## src/rtl/lsu_pkg.sv

```systemverilog
// lsu_pkg: shared op/state encodings and widths for the load/store unit
package lsu_pkg;
    localparam int DATA_W = 32;
    localparam int OFF_W  = 2;

    typedef enum logic [2:0] {
        OP_LB, OP_LBU, OP_LH, OP_LHU, OP_LW, OP_SB, OP_SH, OP_SW
    } op_t;

    typedef enum logic [1:0] {
        S_IDLE, S_READ, S_WRITE, S_RESP
    } state_t;
endpackage

```

## src/rtl/lsu_align.sv

```systemverilog
// lsu_align: big-endian load extraction and sub-word store merge
module lsu_align
    import lsu_pkg::*;
(
    input  logic [DATA_W-1:0] word,
    input  logic [OFF_W-1:0]  offset,
    input  op_t               op,
    input  logic [DATA_W-1:0] wdata,
    output logic [DATA_W-1:0] rdata,
    output logic [DATA_W-1:0] mdata
);
    logic [OFF_W+2:0] sh;
    logic [7:0]       b;
    logic [15:0]      h;

    // offset 0 is the most significant byte
    assign sh = {~offset, 3'b000};
    assign b  = 8'(word >> sh);
    assign h  = offset[1] ? word[15:0] : word[31:16];

    always_comb begin
        rdata = op == OP_LB  ? {{24{b[7]}}, b} :
                op == OP_LBU ? {24'b0, b} :
                op == OP_LH  ? {{16{h[15]}}, h} :
                op == OP_LHU ? {16'b0, h} : word;
        mdata = op == OP_SB ? (word & ~(32'hFF << sh)) | ({24'b0, wdata[7:0]} << sh) :
                op == OP_SH ? (offset[1] ? {word[31:16], wdata[15:0]} : {wdata[15:0], word[15:0]}) :
                wdata;
    end
endmodule

```

## src/rtl/load_store_unit.sv

```systemverilog
// load_store_unit: single-request memory stage with byte/half/word access over a word port
module load_store_unit
    import lsu_pkg::*;
#(
    parameter int MEMORY_SIZE = 16
) (
    input  logic              clk,
    input  logic              rst,
    input  logic              req_valid,
    output logic              req_ready,
    input  logic [2:0]        req_op,
    input  logic [DATA_W-1:0] req_addr,
    input  logic [DATA_W-1:0] req_wdata,
    output logic              resp_valid,
    output logic [DATA_W-1:0] resp_rdata,
    output logic              resp_fault,
    output logic [DATA_W-1:0] mem_addr,
    output logic [DATA_W-1:0] mem_wdata,
    output logic              mem_write,
    input  logic [DATA_W-1:0] mem_rdata
);
    state_t            state;
    op_t               op_q;
    op_t               op_in;
    logic [DATA_W-1:0] addr_q, wdata_q, word_q, ext, merged;
    logic              fault_q, fault;

    assign op_in = op_t'(req_op);

    always_comb begin
        fault = ((op_in == OP_LH || op_in == OP_LHU || op_in == OP_SH) && req_addr[0]) ||
                ((op_in == OP_LW || op_in == OP_SW) && req_addr[1:0] != 2'b00) ||
                ({req_addr[31:2], 2'b00} > 32'(MEMORY_SIZE - 4));
    end

    always_ff @(posedge clk or negedge rst) begin
        if (!rst) begin
            state   <= S_IDLE;
            op_q    <= OP_LB;
            addr_q  <= '0;
            wdata_q <= '0;
            word_q  <= '0;
            fault_q <= 1'b0;
        end else begin
            case (state)
                S_IDLE: if (req_valid) begin
                    op_q    <= op_in;
                    addr_q  <= req_addr;
                    wdata_q <= req_wdata;
                    fault_q <= fault;
                    state   <= fault ? S_RESP : op_in == OP_SW ? S_WRITE : S_READ;
                end
                S_READ: begin
                    word_q <= mem_rdata;
                    state  <= (op_q == OP_SB || op_q == OP_SH) ? S_WRITE : S_RESP;
                end
                S_WRITE: state <= S_RESP;
                default: state <= S_IDLE;
            endcase
        end
    end

    lsu_align u_align (
        .word  (word_q),
        .offset(addr_q[1:0]),
        .op    (op_q),
        .wdata (wdata_q),
        .rdata (ext),
        .mdata (merged)
    );

    assign req_ready  = state == S_IDLE;
    assign resp_valid = state == S_RESP;
    assign resp_fault = resp_valid && fault_q;
    assign resp_rdata = (resp_valid && !fault_q && !(op_q inside {OP_SB, OP_SH, OP_SW})) ? ext : '0;
    assign mem_write  = state == S_WRITE;
    assign mem_addr   = (state == S_READ || mem_write) ? {addr_q[31:2], 2'b00} : '0;
    assign mem_wdata  = mem_write ? merged : '0;
endmodule

```

## config.mk

```make
export PLATFORM = ihp-sg13g2
export DESIGN_NAME = load_store_unit
export DESIGN_NICKNAME = d
export VERILOG_FILES = /design/src/rtl/lsu_pkg.sv /design/src/rtl/lsu_align.sv /design/src/rtl/load_store_unit.sv
export SDC_FILE = /design/constraint.sdc
export NUM_CORES = 1
export LEC_CHECK = 0
export BUFFER_PORTS_ARGS = -buffer_cell sg13g2_buf_2
export CAP_MARGIN = 15
export CORE_ASPECT_RATIO = 0.5
export CORE_MARGIN = 24
export CORE_UTILIZATION = 50
export CTS_BUF_LIST = sg13g2_buf_16
export CTS_CLUSTER_DIAMETER = 50
export CTS_CLUSTER_SIZE = 4
export DETAILED_ROUTE_END_ITERATION = 12
export PLACE_DENSITY = 0.86
export SETUP_SLACK_MARGIN = 0.4
export SYNTH_ARGS = -nofsm -noshare
export SYNTH_HDL_FRONTEND = slang
export SYNTH_HIERARCHICAL = 1
export SYNTH_SLANG_ARGS = --single-unit
```

## constraint.sdc

```tcl
create_clock -name clk -period 2.57 [get_ports clk]
set_input_delay 0.1285 -clock clk [delete_from_list [all_inputs] [get_ports clk]]
set_output_delay 0.1285 -clock clk [all_outputs]
set_load 0.01 [all_outputs]
```

==> results.txt, run 1 <==
The flow ran to the end, but the final reports show violations. The final reports fail on fanout limit. The synthesized cell area was 11700 µm²; the clock network fraction of total power was 0.155. Measured along the y axis, the die boundary spans 156 µm. At the end of routability-driven placement, the weighted congestion stood at 0.560.

In this run, placement finished with an instance count of 848. Cell type with the highest occurrence count on the critical path: sg13g2_buf_1. A synthesized cell averages 19.0 µm². The area growth from synthesis to layout is 21.9%. The start-to-end type of the worst setup path is reg2out. The net count of the finished layout is 969.

The tools report the total power draw as 9.31 mW. The tools report the floorplan core area as 22100 µm². The number of max-cap violations came out at 0.

Fraction of post-synthesis cell area in the top cell type by area: 0.426. Proportion of power drawn by combinational gates: 0.432. The routed wirelength normalized by instance count was 34.6 µm.

Buffers inserted during clock tree synthesis total 17. The startpoint identified for the worst register-to-register timing path is state[0]$_DFFE_PN0P_. The sequential area share after synthesis was 0.426; the die outline area was 41300 µm². The post-cts hold buffer count came out at 0. In this design, the largest share of critical-path delay is due to buffers and inverters. The run gives 35 as the number of distinct library cells after synthesis. The internal portion of the total power is 6.43 mW. Traced cell by cell, the critical path runs through buf_1 > nand3b_1 > buf_1 > buf_1 > or3_1 > o21ai_1 > a21o_1 > and2_1 > buf_2. The worst hold path belongs to the class in2reg. 0 antenna diodes ended up in the layout.

Placed cell area: 13500 µm². TritonCTS built the clock tree. The run gives 0.0955 as the overall routing resource usage.

The library cell contributing the largest single delay on the critical path is sg13g2_nand3b_1. Buffers placed on the I/O ports in this run total 199. For this run, design rule violations remaining after detail routing come to 0. Entering global routing, the biggest net connects 17 pins. The tools report the final worst clock skew as 0.00428 ns.

After the first detailed-routing iteration, the DRC count stood at 522. The logs give 5706 for the number of global-route vias before repair and 0 for the post-CTS setup-driven buffer insertion count. The switching power as a share of total power came out at 0.309.

During tapcell insertion the tool placed 0 well taps. For this run, the detailed router's first-pass iteration total came to 5. The tools report the number of warnings issued by yosys as 4. The run gives 102 as the CTS sink count.

The share of the core filled with cells was 0.647. The switching component of the power came out at 2.88 mW. For the worst-skew pair, the clock arrives at the later sink with an insertion delay of 0.21 ns. Setup repair after global routing left no endpoint under its margin. Number of top-level pins: 202. For the post-placement setup slack, the log shows 0.982 ns.

At the pin with the least slew margin, the transition time is 0.482 ns. The critical path contains buffers and inverters numbering 4 combined. Total overflow reported by the global router: 0. The worst path in the final design needs a cycle of 1.89 ns, including I/O delays and setup. The least setup slack across all paths after layout is 0.684 ns, and the post-synthesis cell count is 618.

Adding up every negative setup slack in the final design gives 0 ns. Sorting the synthesized cells by area gives the leading types as sg13g2_dfrbpq_1, sg13g2_mux2_1, sg13g2_and2_1, sg13g2_o21ai_1, sg13g2_mux4_1. The tools report the cell area after layout as 14300 µm².

For the leakage dissipation, the log shows 607 nW. In the synthesized netlist the dominant register cell turns out to be sg13g2_dfrbpq_1. Critical path startpoint category: a flip-flop. Final hold analysis gives a worst-case slack of 0.102 ns.

Beginning of the worst hold path: mem_rdata[25]. The proportion of power drawn by flip-flops and latches is 0.413, and the width of the die is 265 µm. The final count of hold timing violations is 0, and the max-fanout violation count is 1. The first global-routing pass estimated 44.2 mm of wire.

After clock tree synthesis, the clock-pin slew on the worst setup and hold paths is 0.02 ns. Worst setup path startpoint: op_q[0]$_DFFE_PN0P_. The average vias per placed instance is 6.47, and the number of antenna violations at the first check in global routing is 0. The clock root buffer master was sg13g2_buf_16. For the deepest clock path buffer count, the log shows 2.

In this run the remaining antenna-violating nets after routing total 0. The tools report the max-slew violation count as 0. The cell with the most instances after synthesis was sg13g2_mux2_1.

After synthesis the netlist holds a flip-flop and latch count of 102. Setup violations remaining at the end of the flow were counted as 0. The non-filler instance count after layout came out at 875.

The relative slew slack is 0.808, and the final critical-path share of the clock period is 0.734. Cell type with the highest aggregate area in the netlist: sg13g2_dfrbpq_1. The H-tree depth was 4.

The achievable frequency was 0.530 GHz; the effective utilization at floorplan was 0.531. The tools report the total via count after detailed routing as 5662. The initialized floorplan defines 27 standard-cell rows. The final layout contains routed wiring with a total length of 30.3 mm. The proportion of layout cells with a drive suffix above 1 came out at 0.259. The run gives 24.9 mm as the half-perimeter wire length of the detailed placement result. Post-CTS repair changed the size of 0 cells.

Worst vdd rail ir drop: 8.50 mV. The tools report the endpoint class of the critical path as an output port. Along the worst path, the maximum fanout reaches 8. The largest single stage delay on the critical path is 0.27 ns.

For this design the ratio of total power to cell area is 651 nW/µm². STA puts the critical path data arrival time at 1.76 ns. By count the netlist is led by sg13g2_mux2_1, sg13g2_dfrbpq_1, sg13g2_and2_1, sg13g2_o21ai_1, sg13g2_nand2_1.

The required time reported for the critical path endpoint came out at 2.44 ns.
## cell usage in the layout (no fill, tap or decap), types with 3 or more instances in the layout
cell             count
sg13g2_inv_1        22
sg13g2_nor2_1        5
sg13g2_a21o_1        8
sg13g2_mux2_1      174
sg13g2_buf_1        77
sg13g2_buf_2       199
sg13g2_dfrbpq_1    102
sg13g2_mux4_1        7
sg13g2_nor2b_1      19
sg13g2_nor2_2        4
sg13g2_nand2_1      31
sg13g2_a21oi_1       8
sg13g2_a22oi_1       3
sg13g2_buf_16       17
sg13g2_nand3b_1      8
sg13g2_nor4_1        7
sg13g2_nand2b_1      4
sg13g2_or3_1         8
sg13g2_and2_1       98
sg13g2_nand2_2       3
sg13g2_a221oi_1      3
sg13g2_o21ai_1      53
## registers in the layout, indices dropped and copies added, names as in the netlist
name and count:
state 2, word_q 32, fault_q 1, wdata_q 32
op_q 3, addr_q 32
## worst paths after layout
kind                                           to  slack, ns  cells after the start
min in group asynchronous  addr_q[29]$_DFFE_PN0P_       0.15                      1
max in group asynchronous  word_q[11]$_DFFE_PN0P_       1.70                      4
hold / removal             word_q[25]$_DFFE_PN0P_       0.10                      2
setup / recovery                    mem_wdata[11]       0.68                      9
hold reg to reg               fault_q$_DFFE_PN0P_       0.31                      2
setup reg to reg           word_q[27]$_DFFE_PN0P_       1.12                      6
## layout make-up
type                    count  area (µm²)
fillers                  1025        7800
multi-input cells         456        6030
flip-flops and latches    102        5000
repair buffers            276        2360
clock buffers              17         771
inverters                  12        65.3
clock inverters            10        54.4
tie cells                   2        14.5
## logic make-up after synthesis
kind of cell,after synthesis,share of synthesized area
multiplexers,181,0.292
AND/OR/NAND/NOR,197,0.156
buffers and inverters,59,0.0588
flip-flops,102,0.426
XOR/XNOR,2,0.00248
other,1,0.000619
AO/OA/AOI/OAI,76,0.0636
## routing by layer
layer / routed length [µm] / track usage / vias to the layer above
Metal1: - / - / 2741
Metal2: 16400 / 0.253 / 2639
Metal3: 12300 / 0.140 / 274
Metal4: 1560 / 0.00235 / 8
Metal5: 43 / 0 / -
## power groups by stage
stage	logic, mW	clock network, mW	registers (mW)
2_1_floorplan	3.04	0	3.56
3_3_place_gp	3.87	0	3.82
3_5_place_dp	3.97	0	3.84
4_1_cts	4.00	1.45	3.83
5_1_grt	4.33	1.51	3.92
6_report	4.02	1.44	3.84
Note: power is estimated with default switching activity, not from simulation.
==> run 2, diff against run 1 <==
Settings changed: CORE_UTILIZATION 50 to 49, PLACE_DENSITY 0.86 to 0.88.
Clock period 2.57 ns to 1.55 ns, I/O delays scaled along.
==> results.txt, run 2 (synthesis results as in run 1) <==
The flow ran to the end, but the final reports show violations. Violated checks: fanout limit (unchanged). Max-slew violation count: 0 (unchanged). The endpoint class of the critical path is an output port (unchanged). The logs give 0.666 GHz for the achievable frequency and 202 (unchanged) for the number of top-level pins.

The number of port buffers is 199 (unchanged), and the overall routing resource usage is 0.104 (was 0.0955). The tools report the final setup violation count as 0 (unchanged). The post-placement cell count came out at 861 (was 848). The slew at the pin closest to its max-slew limit was 0.269 ns (was 0.482 ns). The critical path startpoint category was a flip-flop (unchanged).

Total via count after detailed routing: 6677 (was 5662). The pin count of the biggest net entering global routing is 17 (unchanged), and the half-perimeter wire length of the detailed placement result is 25.2 mm (was 24.9 mm). The proportion of layout cells with a drive suffix above 1 was 0.364 (was 0.259); the post-detailed-routing wire length was 37.3 mm (was 30.3 mm).

For the post-layout net count, the log shows 1031 (was 969). The width of the die is 267 µm (was 265 µm), and the final count of hold timing violations is 0 (unchanged). The logs give 13600 µm² (was 13500 µm²) for the placed cell area and 1.42 ns (was 1.76 ns) for the arrival time of the worst setup path. The power density of the placed cells works out to 1130 nW/µm² (was 651 nW/µm²). The count of antenna diodes in the layout is 0 (unchanged). Number of DRC violations after detailed-routing iteration 0: 711 (was 522).

The run gives 23100 µm² (was 22100 µm²) as the floorplan core area. TritonCTS built the clock tree. The run gives 0 (unchanged) as the number of max-cap violations. The die height is 157 µm (was 156 µm), and the number of remaining DRC errors is 0 (unchanged).

The most common cell after layout, fill and taps aside was sg13g2_buf_2 (unchanged). The residual antenna-violating net count after detailed routing was 0 (unchanged); the count of TritonRoute iterations in the first routing pass was 5 (unchanged). The effective utilization at floorplan was 0.507 (was 0.531). The final critical-path share of the clock period is 0.969, and the worst hold-check slack is 0.0431 ns (was 0.102 ns). For the max-fanout violation count, the log shows 1 (unchanged). The routed wirelength normalized by instance count is 39.8 µm (was 34.6 µm). Registers with the highest flip-flop counts: addr_q x32, wdata_q x32, word_q x32 (unchanged). The run gives 0 ns (unchanged) as the final-layout setup total negative slack. The run gives 42000 µm² (was 41300 µm²) as the die outline area. The largest fanout on the critical path is 7 (was 8).

The leakage dissipation was 640 nW (was 607 nW). The worst vdd rail ir drop came out at 20.3 mV (was 8.50 mV). For the cell area after layout, the log shows 15600 µm² (was 14300 µm²). The first-pass GRT wire length was 48.7 mm (was 44.2 mm).

Top library cells by usage in the layout, fill and taps aside: sg13g2_buf_2, sg13g2_mux2_1, sg13g2_and2_1, sg13g2_dfrbpq_1, sg13g2_buf_1 (was sg13g2_buf_2, sg13g2_mux2_1, sg13g2_dfrbpq_1, sg13g2_and2_1, sg13g2_buf_1). The run gives 0 (unchanged) as the total overflow reported by the global router. For the deepest clock path buffer count, the log shows 2 (unchanged). The required time reported for the critical path endpoint was 1.47 ns (was 2.44 ns); the CTS clock-pin slew for the worst setup and hold paths was 0.03 ns (was 0.02 ns). Class of the tightest hold or removal check: in2reg (unchanged).

The number of well taps is 0 (unchanged). The run gives 4 (unchanged) as the H-tree depth. The final worst clock skew was 0.00959 ns (was 0.00428 ns); the row count was 28 (was 27). For the non-filler instance count after layout, the log shows 937 (was 875). The number of global-route vias before repair was 6189 (was 5706); the total power draw was 17.6 mW (was 9.31 mW). The start-to-end type of the worst setup path was reg2out (unchanged). The post-cts hold buffer count was 0 (unchanged).

Setup repair after global routing could not meet its margin everywhere. The number of clock buffers inserted by TritonCTS is 17 (unchanged), and the post-route minimum period is 1.50 ns. The clock insertion delay at the later pin of the skew report was 0.22 ns (was 0.21 ns); the number of antenna violations at the first check in global routing was 0 (unchanged). The clock root buffer master is sg13g2_buf_16 (unchanged). The average vias per placed instance was 7.13 (was 6.47); the CTS sink count was 102 (unchanged).

The weighted congestion reported at the end of routability-driven placement is 0.566 (was 0.560), and the area added between synthesis and finish is 33.0% (was 21.9%). The tools report the relative slew slack as 0.893 (was 0.808).
==> run 2: cell count changes in the layout (fill, tap and decap cells not counted), moves of 7 or more <==
cell,before,now
sg13g2_nand2_1,31,23
sg13g2_buf_4,0,11
sg13g2_nand2_2,3,11
sg13g2_dfrbpq_2,0,7
sg13g2_a21oi_1,8,0
sg13g2_buf_1,77,60
sg13g2_dfrbpq_1,102,95
sg13g2_buf_8,0,28
sg13g2_a21oi_2,1,9
sg13g2_buf_2,199,236
==> run 2: layer usage <==
| layer | GRT usage | vias to the layer above | wire length (µm) |
|---|---|---|---|
| Metal5 | 0 | - | 307 |
| Metal4 | 0.0231 | 40 | 5350 |
| Metal3 | 0.138 | 636 | 13800 |
| Metal1 | - | 2876 | - |
| Metal2 | 0.274 | 3125 | 17800 |
==> run 2: cell type report <==
cell class	count	area (µm²)
Clock buffer	17	771
Clock inverter	10	54.4
Fill cell	930	7530
Inverter	12	70.8
Multi-Input combinational cell	456	6140
Sequential cell	102	5010
Tie cell	2	14.5
Timing Repair Buffer	338	3530
==> run 2: final timing paths <==
kind / from / end / slack (ns) / cells after the start
setup / recovery: addr_q[1]$_DFFE_PN0P_ / resp_rdata[19] / 0.05 / 7
max in group asynchronous: rst / fault_q$_DFFE_PN0P_ / 0.80 / 3
setup reg to reg: state[0]$_DFFE_PN0P_ / word_q[15]$_DFFE_PN0P_ / 0.42 / 6
hold reg to reg: fault_q$_DFFE_PN0P_ / fault_q$_DFFE_PN0P_ / 0.31 / 2
min in group asynchronous: rst / word_q[15]$_DFFE_PN0P_ / 0.10 / 1
hold / removal: mem_rdata[20] / word_q[20]$_DFFE_PN0P_ / 0.04 / 2
==> run 2: report_power, final <==
part / internal (mW) / switching [mW]
sequential: 5.42 / 1.04
combinational: 4.88 / 3.81
clock: 1.60 / 0.824
total: 11.9 / 5.67
==> run 2: stage by stage <==
stage / setup slack (ns) / utilization
final: 0.0477 / 0.674
after global placement: 0.230 / 0.588
after floorplan: 0.476 / -
after global routing: -0.0243 / 0.674
after detailed placement: 0.137 / 0.588
after CTS: 0.219 / 0.656
==> run 2: critical path: stages, from the launching register on <==
cell and delay [ns]:
sg13g2_dfrbpq_2 0.27, sg13g2_mux2_2 0.25, sg13g2_mux2_1 0.17, sg13g2_nand2_2 0.10, sg13g2_buf_4 0.13, sg13g2_o21ai_1 0.07
sg13g2_and2_1 0.11, sg13g2_buf_2 0.10
==> run 2: timing repair <==
item                                    CTS  global route
gates resized for setup                  89            50
endpoints found under the setup margin  111           144
cloned                                    0             0
pin swaps                                15            28
setup buffers                            40             9
==> run 3, diff against run 2 <==
Settings changed: RECOVER_POWER from default to 100.
==> results.txt, run 3 (synthesis results as in run 1) <==
The post-placement setup slack is 0.137 ns (unchanged), and the final count of hold timing violations is 0 (unchanged). The width of the die was 267 µm (unchanged). The run gives 0 (unchanged) as the residual antenna-violating net count after detailed routing. The start-to-end type of the worst setup path is reg2out (unchanged). The number of antenna violations at the first check in global routing is 0 (unchanged), and the buffers plus inverters on the worst setup path is 2 (unchanged). The floorplan core area was 23100 µm² (unchanged); the post-route minimum period was 1.51 ns (was 1.50 ns). Relative slew slack: 0.891 (was 0.893). The run gives 0 (unchanged) as the number of well taps. The worst vdd rail ir drop is 18.2 mV (was 20.3 mV). Violated checks: fanout limit (unchanged). The endpoint class of the critical path is an output port (unchanged). The count of TritonRoute iterations in the first routing pass came out at 5 (unchanged). Pin count of the biggest net entering global routing: 17 (unchanged). For the deepest clock path buffer count, the log shows 2 (unchanged). The tools report the critical path startpoint category as a flip-flop (unchanged). The final-layout setup total negative slack is 0 ns (unchanged), and the non-filler instance count after layout is 937 (unchanged). The worst setup path startpoint was addr_q[1]$_DFFE_PN0P_ (unchanged).

The reg-to-reg startpoint was state[0]$_DFFE_PN0P_ (unchanged). Beginning of the worst hold path: mem_rdata[20] (unchanged). The slew at the pin closest to its max-slew limit was 0.273 ns (was 0.269 ns). The proportion of layout cells with a drive suffix above 1 is 0.313 (was 0.364).

The final worst clock skew is 0.00837 ns (was 0.00959 ns), and the average vias per placed instance is 7.15 (was 7.13). The routed wirelength normalized by instance count was 39.6 µm (was 39.8 µm); the number of DRC violations after detailed-routing iteration 0 was 712 (was 711). Delay contributed by the slowest stage of the critical path: 0.27 ns (about the same). Registers with the highest flip-flop counts: addr_q x32, wdata_q x32, word_q x32 (unchanged). The max-fanout violation count was 1 (unchanged); the number of port buffers was 199 (unchanged).

The number of remaining DRC errors came out at 0 (unchanged). The logs give 6697 (was 6677) for the total via count after detailed routing and 0 (unchanged) for the count of antenna diodes in the layout. The logs give 1.43 ns (was 1.42 ns) for the arrival time of the worst setup path and 1.47 ns (about the same) for the required time reported for the critical path endpoint.

The most common cell after layout, fill and taps aside is sg13g2_buf_2 (unchanged). The die outline area is 42000 µm² (unchanged), and the number of clock buffers inserted by TritonCTS is 17 (unchanged). H-tree depth: 4 (unchanged). The least setup slack across all paths after layout was 0.0424 ns (was 0.0477 ns); the half-perimeter wire length of the detailed placement result was 25.2 mm (unchanged). The logs give 0.566 (unchanged) for the weighted congestion reported at the end of routability-driven placement and 0.104 (unchanged) for the overall routing resource usage. The largest fanout on the critical path is 7 (unchanged).

For the placed cell area, the log shows 13600 µm² (unchanged). Library cell contributing the largest single delay on the critical path: sg13g2_dfrbpq_2 (unchanged). CTS clock-pin slew for the worst setup and hold paths: 0.03 ns (about the same).

The class of the tightest hold or removal check is in2reg (unchanged). Post-placement cell count: 861 (unchanged). The tools report the post-layout net count as 1031 (unchanged). The area added between synthesis and finish came out at 30.9% (was 33.0%).

The family of cells with the greatest summed delay on the critical path is multiplexers (unchanged). Final setup violation count: 0 (unchanged). Cell chain of the critical path: mux2_2 > mux2_1 > nand2_2 > buf_4 > o21ai_1 > and2_1 > buf_2 (unchanged). The number of top-level pins was 202 (unchanged); the clock insertion delay at the later pin of the skew report was 0.22 ns (about the same). The logs give 0 (unchanged) for the max-slew violation count and 37.2 mm (was 37.3 mm) for the post-detailed-routing wire length. The first-pass GRT wire length was 48.7 mm (unchanged). The number of global-route vias before repair was 6189 (unchanged). The run finished, with violations left.

The tools report the number of max-cap violations as 0 (unchanged). The achievable frequency came out at 0.663 GHz (was 0.666 GHz). TritonCTS built the clock tree. The leakage dissipation was 644 nW (was 640 nW); the effective utilization at floorplan was 0.507 (unchanged). Setup repair after global routing could not meet its margin everywhere.

The cell area after layout is 15400 µm² (was 15600 µm²), and the row count is 28 (unchanged). The final critical-path share of the clock period is 0.973 (was 0.969). Top library cells by usage in the layout, fill and taps aside: sg13g2_buf_2, sg13g2_mux2_1, sg13g2_buf_1, sg13g2_dfrbpq_1, sg13g2_and2_1 (was sg13g2_buf_2, sg13g2_mux2_1, sg13g2_and2_1, sg13g2_dfrbpq_1, sg13g2_buf_1). The power density of the placed cells was 1120 nW/µm² (was 1130 nW/µm²); the total overflow reported by the global router was 0 (unchanged). The clock root buffer master is sg13g2_buf_16 (unchanged). The run gives 102 (unchanged) as the CTS sink count.

Worst hold-check slack: 0.0439 ns (was 0.0431 ns). The die height was 157 µm (unchanged).
## run 3: changes by cell type in the layout (fill, tap and decap cells not counted), moves of 2 or more
cell and change:
sg13g2_nand2_2 -2, sg13g2_buf_8 -5, sg13g2_buf_16 -2, sg13g2_nand2_1 +2
sg13g2_dfrbpq_1 +2, sg13g2_buf_2 -32, sg13g2_dfrbpq_2 -2, sg13g2_nor2_2 -2
sg13g2_nor2_1 +2, sg13g2_buf_1 +39
## run 3: final cells by class
| cell class | count | area (µm²) |
|---|---|---|
| repair buffers | 338 | 3320 |
| clock buffers | 17 | 771 |
| inverters | 12 | 70.8 |
| multi-input cells | 456 | 6120 |
| fillers | 962 | 7760 |
| tie cells | 2 | 14.5 |
| clock inverters | 10 | 54.4 |
| flip-flops and latches | 102 | 5010 |
## run 3: worst paths after layout
| kind | slack, ns | end | cells past startpoint |
|---|---|---|---|
| max reg2reg | 0.17 | word_q[23]$_DFFE_PN0P_ | 6 |
| min reg2reg | 0.31 | fault_q$_DFFE_PN0P_ | 2 |
| max | 0.04 | resp_rdata[19] | 7 |
| max in group asynchronous | 0.71 | fault_q$_DFFE_PN0P_ | 3 |
| min | 0.04 | word_q[20]$_DFFE_PN0P_ | 2 |
| min in group asynchronous | 0.20 | word_q[15]$_DFFE_PN0P_ | 1 |
## run 3: power by group
group	switching, mW	internal, mW
combinational	3.75	4.55
sequential	1.04	5.41
clock	0.820	1.60
total	5.60	11.6
## run 3: per-stage QoR
| stage | power [mW] | util |
|---|---|---|
| global placement | 12.8 | 0.588 |
| floorplan | 10.9 | - |
| global route | 17.8 | 0.664 |
| detailed placement | 13.0 | 0.588 |
| finish | 17.2 | 0.664 |
| CTS | 16.4 | 0.656 |
## run 3: timing repair
action	4_1_cts	5_1_grt
resized for setup	89	50
setup endpoints to repair	111	144
hold buffers	0	0
setup buffers	40	9
pin swaps	15	28
## run 3: routing by layer
layer,track usage,wire [µm],vias to the layer above
Metal5,0,225,-
Metal2,0.274,17700,3144
Metal3,0.138,13900,649
Metal4,0.0231,5340,30
Metal1,-,-,2874
